`config.mk`:
```
export PLATFORM = ihp-sg13g2
export DESIGN_NAME = keypad_scanner
export DESIGN_NICKNAME = d
export VERILOG_FILES = /design/src/rtl/keypad_pkg.sv /design/src/rtl/keypad_row_sync.sv /design/src/rtl/keypad_scanner.sv
export SDC_FILE = /design/constraint.sdc
export NUM_CORES = 1
export LEC_CHECK = 0
export BUFFER_PORTS_ARGS = -buffer_cell sg13g2_buf_2
export CORE_MARGIN = 25
export CORE_UTILIZATION = 39
export DETAILED_ROUTE_END_ITERATION = 7
export SKIP_CTS_REPAIR_TIMING = 1
export SLEW_MARGIN = 20
export SYNTH_ARGS = -nofsm -noshare
export SYNTH_HDL_FRONTEND = slang
export SYNTH_HIERARCHICAL = 1
export SYNTH_SLANG_ARGS = --single-unit
```
`constraint.sdc`:
```
create_clock -name clk -period 1 [get_ports clk]
set_input_delay 0.15 -clock clk [delete_from_list [all_inputs] [get_ports clk]]
set_output_delay 0.15 -clock clk [all_outputs]
set_load 0.03 [all_outputs]
```
`src/rtl/keypad_pkg.sv`:
```
// ============================================================================
// Module      : keypad_pkg
// Description : Shared types, constants and decode helpers for the 4x4 keypad scanner.
// Revision    : 1.0 - initial release
// ============================================================================
`default_nettype none

package keypad_pkg;

   typedef enum logic [1:0] {
      SCAN     = 2'd0,
      DEBOUNCE = 2'd1,
      HELD     = 2'd2
   } state_t;

   localparam logic [3:0] COL_RESET = 4'b1110;
   localparam logic [3:0] ROW_IDLE  = 4'b1111;
   localparam logic [3:0] KEY_STAR  = 4'hE;
   localparam logic [3:0] KEY_HASH  = 4'hF;

   function automatic logic onehot_low(input logic [3:0] v);
      return (v == 4'b1110) || (v == 4'b1101) || (v == 4'b1011) || (v == 4'b0111);
   endfunction

   function automatic logic [3:0] key_map(input logic [3:0] row_onehot_n,
                                          input logic [3:0] col_onehot_n);
      logic [1:0] r;
      logic [1:0] c;
      logic [3:0] code;
      r = 2'd0;
      c = 2'd0;
      for (int i = 0; i < 4; i++) begin
         if (!row_onehot_n[i]) r = 2'(i);
         if (!col_onehot_n[i]) c = 2'(i);
      end
      case ({r, c})
         4'h0:    code = 4'h1;
         4'h1:    code = 4'h2;
         4'h2:    code = 4'h3;
         4'h3:    code = 4'hA;
         4'h4:    code = 4'h4;
         4'h5:    code = 4'h5;
         4'h6:    code = 4'h6;
         4'h7:    code = 4'hB;
         4'h8:    code = 4'h7;
         4'h9:    code = 4'h8;
         4'hA:    code = 4'h9;
         4'hB:    code = 4'hC;
         4'hC:    code = KEY_STAR;
         4'hD:    code = 4'h0;
         4'hE:    code = KEY_HASH;
         default: code = 4'hD;
      endcase
      return code;
   endfunction

endpackage

`default_nettype wire

```
`src/rtl/keypad_row_sync.sv`:
```
// ============================================================================
// Module      : keypad_row_sync
// Description : Row input register; two stages when KEYPAD_SYNC_EN is defined, else one.
// Revision    : 1.0 - initial release
// ============================================================================
`default_nettype none

module keypad_row_sync
   import keypad_pkg::*;
(
   input  logic       clk,
   input  logic       reset,
   input  logic [3:0] i_row,
   output logic [3:0] o_row_s
);

`ifdef KEYPAD_SYNC_EN
   localparam int c_DEPTH = 2;
`else
   localparam int c_DEPTH = 1;
`endif

   logic [3:0] r_stage [c_DEPTH];

   // Idle value on reset so no phantom key is seen while the pipe fills.
   always_ff @(posedge clk or negedge reset) begin
      if (!reset) begin
         for (int i = 0; i < c_DEPTH; i++) r_stage[i] <= ROW_IDLE;
      end else begin
         r_stage[0] <= i_row;
         for (int i = 1; i < c_DEPTH; i++) r_stage[i] <= r_stage[i-1];
      end
   end

   assign o_row_s = r_stage[c_DEPTH-1];

endmodule

`default_nettype wire

```
`src/rtl/keypad_scanner.sv`:
```
// ============================================================================
// Module      : keypad_scanner
// Description : 4x4 active-low matrix scanner with press/release debounce;
//               KEYPAD_SYNC_EN adds a second row synchronizer stage.
// Revision    : 1.0 - initial release
// ============================================================================
`default_nettype none

module keypad_scanner
   import keypad_pkg::*;
#(
   parameter int SCAN_DIV     = 4,
   parameter int DEBOUNCE_CNT = 8
)(
   input  logic       clk,
   input  logic       reset,
   input  logic       enable,
   input  logic [3:0] row,
   output logic [3:0] col,
   output logic [3:0] number,
   output logic       key_valid
);

   localparam int c_CNT_MAX = (SCAN_DIV > DEBOUNCE_CNT) ? SCAN_DIV : DEBOUNCE_CNT;
   localparam int c_CNT_W   = $clog2(c_CNT_MAX + 1);
   localparam logic [c_CNT_W-1:0] c_DWELL_LAST = c_CNT_W'(SCAN_DIV - 1);
   localparam logic [c_CNT_W-1:0] c_CNT_LAST   = c_CNT_W'(DEBOUNCE_CNT - 1);

   logic [3:0]         w_row_s;
   state_t             r_state;
   logic [c_CNT_W-1:0] r_dwell;
   logic [c_CNT_W-1:0] r_cnt;
   logic [3:0]         r_row_lat;
   logic [3:0]         r_col;
   logic [3:0]         r_number;
   logic               r_key_valid;

   keypad_row_sync u_row_sync (
      .clk     (clk),
      .reset   (reset),
      .i_row   (row),
      .o_row_s (w_row_s)
   );

   always_ff @(posedge clk or negedge reset) begin
      if (!reset) begin
         r_state     <= SCAN;
         r_dwell     <= '0;
         r_cnt       <= '0;
         r_row_lat   <= ROW_IDLE;
         r_col       <= COL_RESET;
         r_number    <= 4'h0;
         r_key_valid <= 1'b0;
      end else begin
         r_key_valid <= 1'b0;
         if (!enable) begin
            r_state <= SCAN;
            r_dwell <= '0;
            r_cnt   <= '0;
         end else begin
            case (r_state)
               SCAN: begin
                  if (r_dwell == c_DWELL_LAST) begin
                     r_dwell <= '0;
                     if (onehot_low(w_row_s)) begin
                        r_row_lat <= w_row_s;
                        r_cnt     <= '0;
                        r_state   <= DEBOUNCE;
                     end else begin
                        r_col <= {r_col[2:0], r_col[3]};
                     end
                  end else begin
                     r_dwell <= r_dwell + 1'b1;
                  end
               end
               DEBOUNCE: begin
                  // Any glitch drops back to a fresh dwell on this same column.
                  if (w_row_s != r_row_lat) begin
                     r_state <= SCAN;
                     r_dwell <= '0;
                     r_cnt   <= '0;
                  end else if (r_cnt == c_CNT_LAST) begin
                     r_number    <= key_map(r_row_lat, r_col);
                     r_key_valid <= 1'b1;
                     r_cnt       <= '0;
                     r_state     <= HELD;
                  end else begin
                     r_cnt <= r_cnt + 1'b1;
                  end
               end
               HELD: begin
                  if (w_row_s != ROW_IDLE) begin
                     r_cnt <= '0;
                  end else if (r_cnt == c_CNT_LAST) begin
                     r_cnt   <= '0;
                     r_dwell <= '0;
                     r_col   <= {r_col[2:0], r_col[3]};
                     r_state <= SCAN;
                  end else begin
                     r_cnt <= r_cnt + 1'b1;
                  end
               end
               default: r_state <= SCAN;
            endcase
         end
      end
   end

   assign col       = r_col;
   assign number    = r_number;
   assign key_valid = r_key_valid;

endmodule

`default_nettype wire

```
==> qor.tcl, run 1 <==
set qor(clock_tree_from_tritoncts) {built}
set qor(rsz0062_at_grt) {true}
set qor(power.ir.vdd_worst_mv) 4.51
set qor(drt-total-wl_um) 4980
set qor(drt-metal2-wl_um) 2850
set qor(timing.critical_path.to_type) {flop}
set qor(post-route-min-period_ns) 1.13
set qor(final.setup_skew_ns) 0.00208
set qor(grt_pass1_vias) 1255
set qor(cp_data_arrival_time_ns) 1.21
set qor(dr_wl_metal4_um) 150
set qor(max_clock_freq_ghz) 0.887
set qor(min_period_over_period_pct) 113
set qor(finish.instance_area_um2) 3250
set qor(tapCellCount) 0
set qor(final_util_pct) 49.8
set qor(place.detailed.instances) 203
set qor(starting_density_pct) 40.9
set qor(critPathMaxFanout) 5
set qor(drv_slew) 0
set qor(worstSetupPathType) {reg -> reg}
set qor(timing.final.ws_setup_ns) -0.128
set qor(synth.cell_area_um2) 2660
set qor(critPathLaunchType) {flop}
set qor(die_width_um) 133
set qor(htreeDepth) 2
set qor(fraction_of_layout_cells_with_a_size_suffix_above_1_pct) 27.8
set qor(yosys_warnings) 4
set qor(port-buffer-count) 15
set qor(placement_rows) 21
set qor(clkSlewWorstSetupHoldPaths_ns) 0.05
set qor(worstSkewPairLatency_ns) 0.20
set qor(fin_nets) 224
set qor(detail_route.iter0.violations) 32
set qor(placed_cell_area_um2) 3010
set qor(die_height_um) 133
set qor(dieArea_um2) 17600
set qor(syn_area_per_cell_um2) 17.2
set qor(stdcell_count) 216
set qor(metal3_wirelength_um) 1970
set qor(synth_sequential_area_ratio_pct) 49.7
set qor(place_congestion) 0.482
set qor(globalRouteTotalUtil_pct) 3.85
set qor(count_of_different_cell_masters_after_synthesis) 32
set qor(placeableCoreArea_um2) 6520
set qor(area_growth_syn_to_layout_pct) 22.0
set qor(wire_length_of_the_first_global_routing_pass_um) 7650
set qor(number_of_detailed_routing_iterations_run_before_antenna_repair) 4
set qor(tightestPinTransition_ns) 0.195
set qor(gr-total-overflow) 0
set qor(antenna_left) 0
set qor(violations) {setup timing}
set qor(cts.sink_count) 27
set qor(timing.max_slew.rel_slack_pct) 92.2
set qor(top_level_ports) 16
set qor(total_vias_in_the_final_route) 1294
set qor(place_hpwl_um) 3790
set qor(critical_path_required_ns) 1.08
set qor(worst_hold_path_type) {in -> reg}
set qor(status) {finished with violations}
set qor(post_drt_wl_per_cell_um) 23.0
set qor(cts_inserted_buffers) 5
set qor(fanout_violations) 0
set qor(final_hold_vio_count) 0
set qor(number_of_instances_in_the_synthesized_netlist) 155
set qor(pwr_cell_area_nw_per_um2) 818
set qor(antenna_cells) 0
set qor(cts_max_path_buffers) 2
set qor(drc_errors) 0
set qor(synth_nets) 162
set qor(power_leakage_nw) 222
set qor(clock_tree.root_cell) {sg13g2_buf_4}
set qor(grt_start_max_net_pins) 9
set qor(vias_per_cell) 5.99
set qor(timing.max_cap.violations) 0
set qor(yosys_register_bits) 27
set qor(finalSetupViolCount) 23
set qor(antenna_violations_before_repair) 0
where the power goes:
group          switching, mW  internal (mW)  total [mW]
clock network          0.225          0.188       0.413
registers             0.0738           1.61        1.68
logic                  0.321          0.241       0.563
metrics by stage:
stage	total power [mW]	TNS (ns)	setup slack, ns	hold slack, ns
2_1_floorplan	2.07	0	0.00525	0.198
3_3_place_gp	2.22	-0.384	-0.0560	0.262
3_5_place_dp	2.24	-1.16	-0.104	0.262
4_1_cts	2.64	-1.52	-0.118	0.0488
5_1_grt	2.78	-3.67	-0.216	0.0400
6_report	2.66	-1.92	-0.128	0.0555
synth_stat cells (all sizes together):
master	count	area, µm²
a21o	8	102
a21oi	18	169
a221oi	1	14.5
a22oi	3	32.5
and2	3	29.0
buf	2	54.4
dfrbpq	27	1320
inv	18	112
mux2	10	183
nand2	10	72.6
nand2b	6	59.9
nand3	6	54.4
nand3b	2	25.4
nand4	2	21.8
nor2	8	61.7
nor2b	5	45.4
nor3	3	41.7
nor4	1	10.9
o21ai	10	90.7
or2	3	29.0
or3	1	12.7
xnor2	5	72.6
xor2	3	43.5
cell type report:
class                           instances  area, µm²
Clock buffer                            5       72.6
Clock inverter                          1       5.44
Fill cell                             377       3270
Inverter                               18        125
Multi-Input combinational cell        108       1230
Sequential cell                        27       1330
Timing Repair Buffer                   57        488
flip-flops by register name, indices dropped and copies added, names as in the netlist:
register,cells
r_state,2
key_valid,1
col,4
r_dwell,4
r_row_lat,4
r_cnt,4
u_row_sync/o_row_s,4
number,4
path summary, 6_finish.rpt:
check | start | endpoint | slack [ns] | cells after the start
max | u_row_sync/o_row_s[1] | r_row_lat[3] | -0.13 | 7
min | row[3] | u_row_sync/o_row_s[3] | 0.06 | 2
max reg2reg | u_row_sync/o_row_s[1] | r_row_lat[3] | -0.13 | 7
min reg2reg | r_cnt[3] | r_cnt[3] | 0.30 | 2
max in group asynchronous | reset | r_cnt[3] | 0.59 | 2
min in group asynchronous | reset | r_row_lat[2] | 0.21 | 1
logic make-up after synthesis:
group | share of synthesized area (%)
and+or+nand+nor | 17.5
AOI/OAI and AO/OA | 15.3
xor gates and xnor gates | 4.36
buffers and inverters | 6.27
muxes | 6.89
DFF | 49.7
worst max-delay path: stages (launching register included):
cell and delay (ns):
sg13g2_dfrbpq_1 0.18, sg13g2_inv_2 0.04, sg13g2_buf_1 0.07, sg13g2_xor2_1 0.10, sg13g2_nand3_1 0.14, sg13g2_a21o_1 0.18, sg13g2_nor2_2 0.10, sg13g2_mux2_2 0.20
layout by cell type, fill, tap and decap left out, drive strengths merged, types with 6 or more instances in the layout:
| cell type | instances |
|---|---|
| buf | 62 |
| dfrbpq | 27 |
| inv | 19 |
| a21oi | 18 |
| o21ai | 10 |
| nand2 | 10 |
| mux2 | 10 |
| a21o | 8 |
| nor2 | 8 |
| nand3 | 6 |
| nand2b | 6 |
per-layer routing:
metal | global-route usage, % | part of all wire, % | vias to the layer above
Metal1 | - | - | 673
Metal5 | 0 | 0 | -
Metal4 | 0 | 3.0 | 0
Metal2 | 10.2 | 57 | 578
Metal3 | 5.74 | 40 | 43
Power figures use the tool's default switching activity.
==> run 2, diff against run 1 <==
--- a/config.mk
+++ b/config.mk
@@ -5,10 +5,12 @@
 export SDC_FILE = /design/constraint.sdc
 export NUM_CORES = 1
 export LEC_CHECK = 0
+export ABC_AREA = 1
 export BUFFER_PORTS_ARGS = -buffer_cell sg13g2_buf_2
 export CORE_MARGIN = 25
 export CORE_UTILIZATION = 39
 export DETAILED_ROUTE_END_ITERATION = 7
+export SETUP_SLACK_MARGIN = 0.15
 export SKIP_CTS_REPAIR_TIMING = 1
 export SLEW_MARGIN = 20
 export SYNTH_ARGS = -nofsm -noshare
==> qor.tcl, run 2 <==
set qor(status) {completed}
set qor(synth_sequential_area_ratio_pct) 50.3 ;# +0.62 points
set qor(critPathLaunchType) {flop}
set qor(vias_per_cell) 5.16 ;# -14%
set qor(max_clock_freq_ghz) 1.01 ;# +14%
set qor(p_comb_share_pct) 26.8 ;# +5.6 points
set qor(mostFrequentLayoutCell) {sg13g2_nand2_1}
set qor(netSwitchingFraction_pct) 26.4 ;# +3.1 points
set qor(fanout_violations) 0 ;# unchanged
set qor(placeableCoreArea_um2) 6480 ;# -0.58%
set qor(globalRouteTotalUtil_pct) 3.42 ;# -0.43 points
set qor(dieArea_um2) 17500 ;# -0.77%
set qor(antenna_left) 0 ;# unchanged
set qor(yosysMostFrequentCell) {sg13g2_nand2_1}
set qor(synth_area_leaders) {sg13g2_dfrbpq_1 (50%), sg13g2_nand2_1 (16%), sg13g2_nor2_1 (6.1%)}
set qor(post-route-min-period_ns) 0.988 ;# -0.140 ns
set qor(power_report.internal_total_mw) 2.23 ;# +9.4%
set qor(drt-total-wl_um) 4210 ;# -15%
set qor(die_height_um) 132 ;# -0.38%
set qor(tightestPinTransition_ns) 0.158 ;# -0.0376 ns
set qor(post_drt_wl_per_cell_um) 17.2 ;# -25%
set qor(worst_hold_path_type) {in -> reg}
set qor(place.detailed.instances) 217 ;# +6.9%
set qor(stdcell_count) 245 ;# +13%
set qor(cp_cell_sequence) {inv_4, nand3_1, nor2_2, nand3_1, buf_2, buf_2, buf_1, a21oi_1}
set qor(finalSetupViolCount) 0 ;# -100%
set qor(htreeDepth) 2 ;# unchanged
set qor(power.clock.fraction_pct) 14.5 ;# -1.0 points
set qor(seq_power_share_pct) 58.7 ;# -4.6 points
set qor(rsz0062_at_grt) {true}
set qor(power.switching_mw) 0.801 ;# +29%
set qor(fraction_of_layout_cells_with_a_size_suffix_above_1_pct) 32.7 ;# +4.9 points
set qor(cp_data_arrival_time_ns) 1.06 ;# -0.15 ns
set qor(path_buf_inv) 4 ;# +2
set qor(crit_family) {buffers and inverters}
set qor(final.setup_skew_ns) 0.00436 ;# +0.00228 ns
set qor(final_hold_vio_count) 0 ;# unchanged
set qor(post-layout-total-power_mw) 3.03 ;# +14%
set qor(cts.sink_count) 27 ;# unchanged
set qor(timing.max_cap.violations) 0 ;# unchanged
set qor(synth.top_cell.area_share_pct) 50.3 ;# +0.62 points
set qor(power.ir.vdd_worst_mv) 4.61 ;# +2.3%
set qor(tapCellCount) 0 ;# unchanged
set qor(power_leakage_nw) 211 ;# -4.7%
set qor(top_level_ports) 16 ;# unchanged
set qor(pwr_cell_area_nw_per_um2) 928 ;# +13%
set qor(critical_path_required_ns) 1.07 ;# about the same
set qor(antenna_cells) 0 ;# unchanged
set qor(antenna_violations_before_repair) 0 ;# unchanged
set qor(critical-path-slowest-cell) {sg13g2_dfrbpq_2}
set qor(clock_tree.root_cell) {sg13g2_buf_4}
set qor(wire_length_of_the_first_global_routing_pass_um) 6910 ;# -9.6%
set qor(starting_density_pct) 40.6 ;# -0.26 points
set qor(yosys_register_bits) 27 ;# unchanged
set qor(gr-total-overflow) 0 ;# unchanged
set qor(netlist.top_cell.by_area) {sg13g2_dfrbpq_1}
set qor(fillerInstances) 413 ;# +9.5%
set qor(synth-main-ff-cell) {sg13g2_dfrbpq_1}
set qor(timing.hold.ws_ns) 0.0550 ;# -0.000529 ns
set qor(number_of_instances_in_the_synthesized_netlist) 190 ;# +23%
set qor(critPathMaxFanout) 4 ;# -1
set qor(drc_errors) 0 ;# unchanged
set qor(place_congestion) 0.480 ;# -0.29%
set qor(synth.cell_area_um2) 2630 ;# -1.2%
set qor(worstSkewPairLatency_ns) 0.20 ;# about the same
set qor(synth_nets) 197 ;# +22%
set qor(placement_rows) 21 ;# unchanged
set qor(syn_area_per_cell_um2) 13.8 ;# -19%
set qor(drv_slew) 0 ;# unchanged
set qor(min_period_over_period_pct) 98.8 ;# -14 points
set qor(die_width_um) 132 ;# -0.38%
set qor(fin_nets) 251 ;# +12%
set qor(yosys_warnings) 4 ;# unchanged
set qor(worstSetupPathType) {reg -> reg}
set qor(final_cell_mix) {sg13g2_nand2_1 (33), sg13g2_buf_1 (29), sg13g2_nand2_2 (26)}
set qor(port-buffer-count) 15 ;# unchanged
set qor(area_growth_syn_to_layout_pct) 24.2
set qor(crit_path_max_incr_delay_ns) 0.21 ;# about the same
set qor(grt_pass1_vias) 1295 ;# +3.2%
set qor(cts_inserted_buffers) 5 ;# unchanged
set qor(clock_tree_from_tritoncts) {built}
set qor(place_hpwl_um) 3190 ;# -16%
set qor(clkSlewWorstSetupHoldPaths_ns) 0.05 ;# about the same
set qor(total_vias_in_the_final_route) 1264 ;# -2.3%
set qor(count_of_different_cell_masters_after_synthesis) 21 ;# -34%
set qor(cts_max_path_buffers) 2 ;# unchanged
set qor(number_of_detailed_routing_iterations_run_before_antenna_repair) 4 ;# unchanged
set qor(grt_start_max_net_pins) 9 ;# unchanged
set qor(detail_route.iter0.violations) 47 ;# +47%
set qor(synth.top_cells.by_count) {sg13g2_nand2_1 (59), sg13g2_dfrbpq_1 (27), sg13g2_nor2_1 (22)}
set qor(timing.max_slew.rel_slack_pct) 93.7 ;# +1.5 points
set qor(timing.critical_path.to_type) {flop}
## run 2: changes by cell type after synthesis, sizes merged, moves of 5 or more
cell	delta
a21o	-7
nor2	+16
nand2b	-5
a21oi	-11
inv	+10
nand3	+10
nand2	+49
mux2	-10
## run 2: worst paths after layout
path	from	end	slack [ns]	depth (start not counted)
min in group asynchronous	reset	r_row_lat[1]	0.20	1
setup / recovery	r_state[1]	r_state[1]	0.01	8
max in group asynchronous	reset	key_valid	0.57	2
hold / removal	row[1]	u_row_sync/o_row_s[1]	0.05	2
hold reg to reg	number[0]	number[0]	0.30	2
setup reg to reg	r_state[1]	r_state[1]	0.01	8
## run 2: final cells by class
| type | count | area (µm²) | area share [%] |
|---|---|---|---|
| multi-input combinational | 134 | 1260 | 38.7 |
| sequential | 27 | 1330 | 40.9 |
| timing repair buffer | 48 | 401 | 12.3 |
| clock buffer | 7 | 87.1 | 2.67 |
| clock inverter | 1 | 5.44 | 0.167 |
| inverter | 28 | 174 | 5.34 |
## run 2: per-stage QoR
| stage | cell area, µm² | TNS (ns) | setup WS, ns | util (%) |
|---|---|---|---|---|
| floorplan | 2670 | 0 | 0.0747 | - |
| global placement | 2910 | 0 | 0.000615 | 45.0 |
| detailed placement | 2910 | 0 | 0.0127 | 45.0 |
| CTS | 3000 | -0.00964 | -0.00447 | 46.4 |
| global route | 3260 | -0.969 | -0.0842 | 50.4 |
| finish | 3260 | 0 | 0.0125 | 50.4 |
## run 2: per-layer routing
| layer | global-route usage [%] | vias to the layer above | wire length (µm) |
|---|---|---|---|
| Metal5 | 0 | - | 0 |
| Metal1 | - | 725 | - |
| Metal4 | 0 | 0 | 71 |
| Metal3 | 5.21 | 9 | 1740 |
| Metal2 | 8.89 | 530 | 2410 |
## run 2: cell families after synthesis
logic type	synth area share, %
buffers and inverters	6.90
DFF	50.3
AOI/OAI and AO/OA	6.42
xor gates and xnor gates	3.86
and+or+nand+nor	32.5
## run 2: power groups by stage
stage	registers [mW]	logic [mW]	clock network, mW
after floorplan	1.80	0.520	0
after global placement	1.79	0.751	0
after detailed placement	1.79	0.751	0
after CTS	1.77	0.755	0.460
after global routing	1.80	0.934	0.498
final	1.78	0.813	0.439
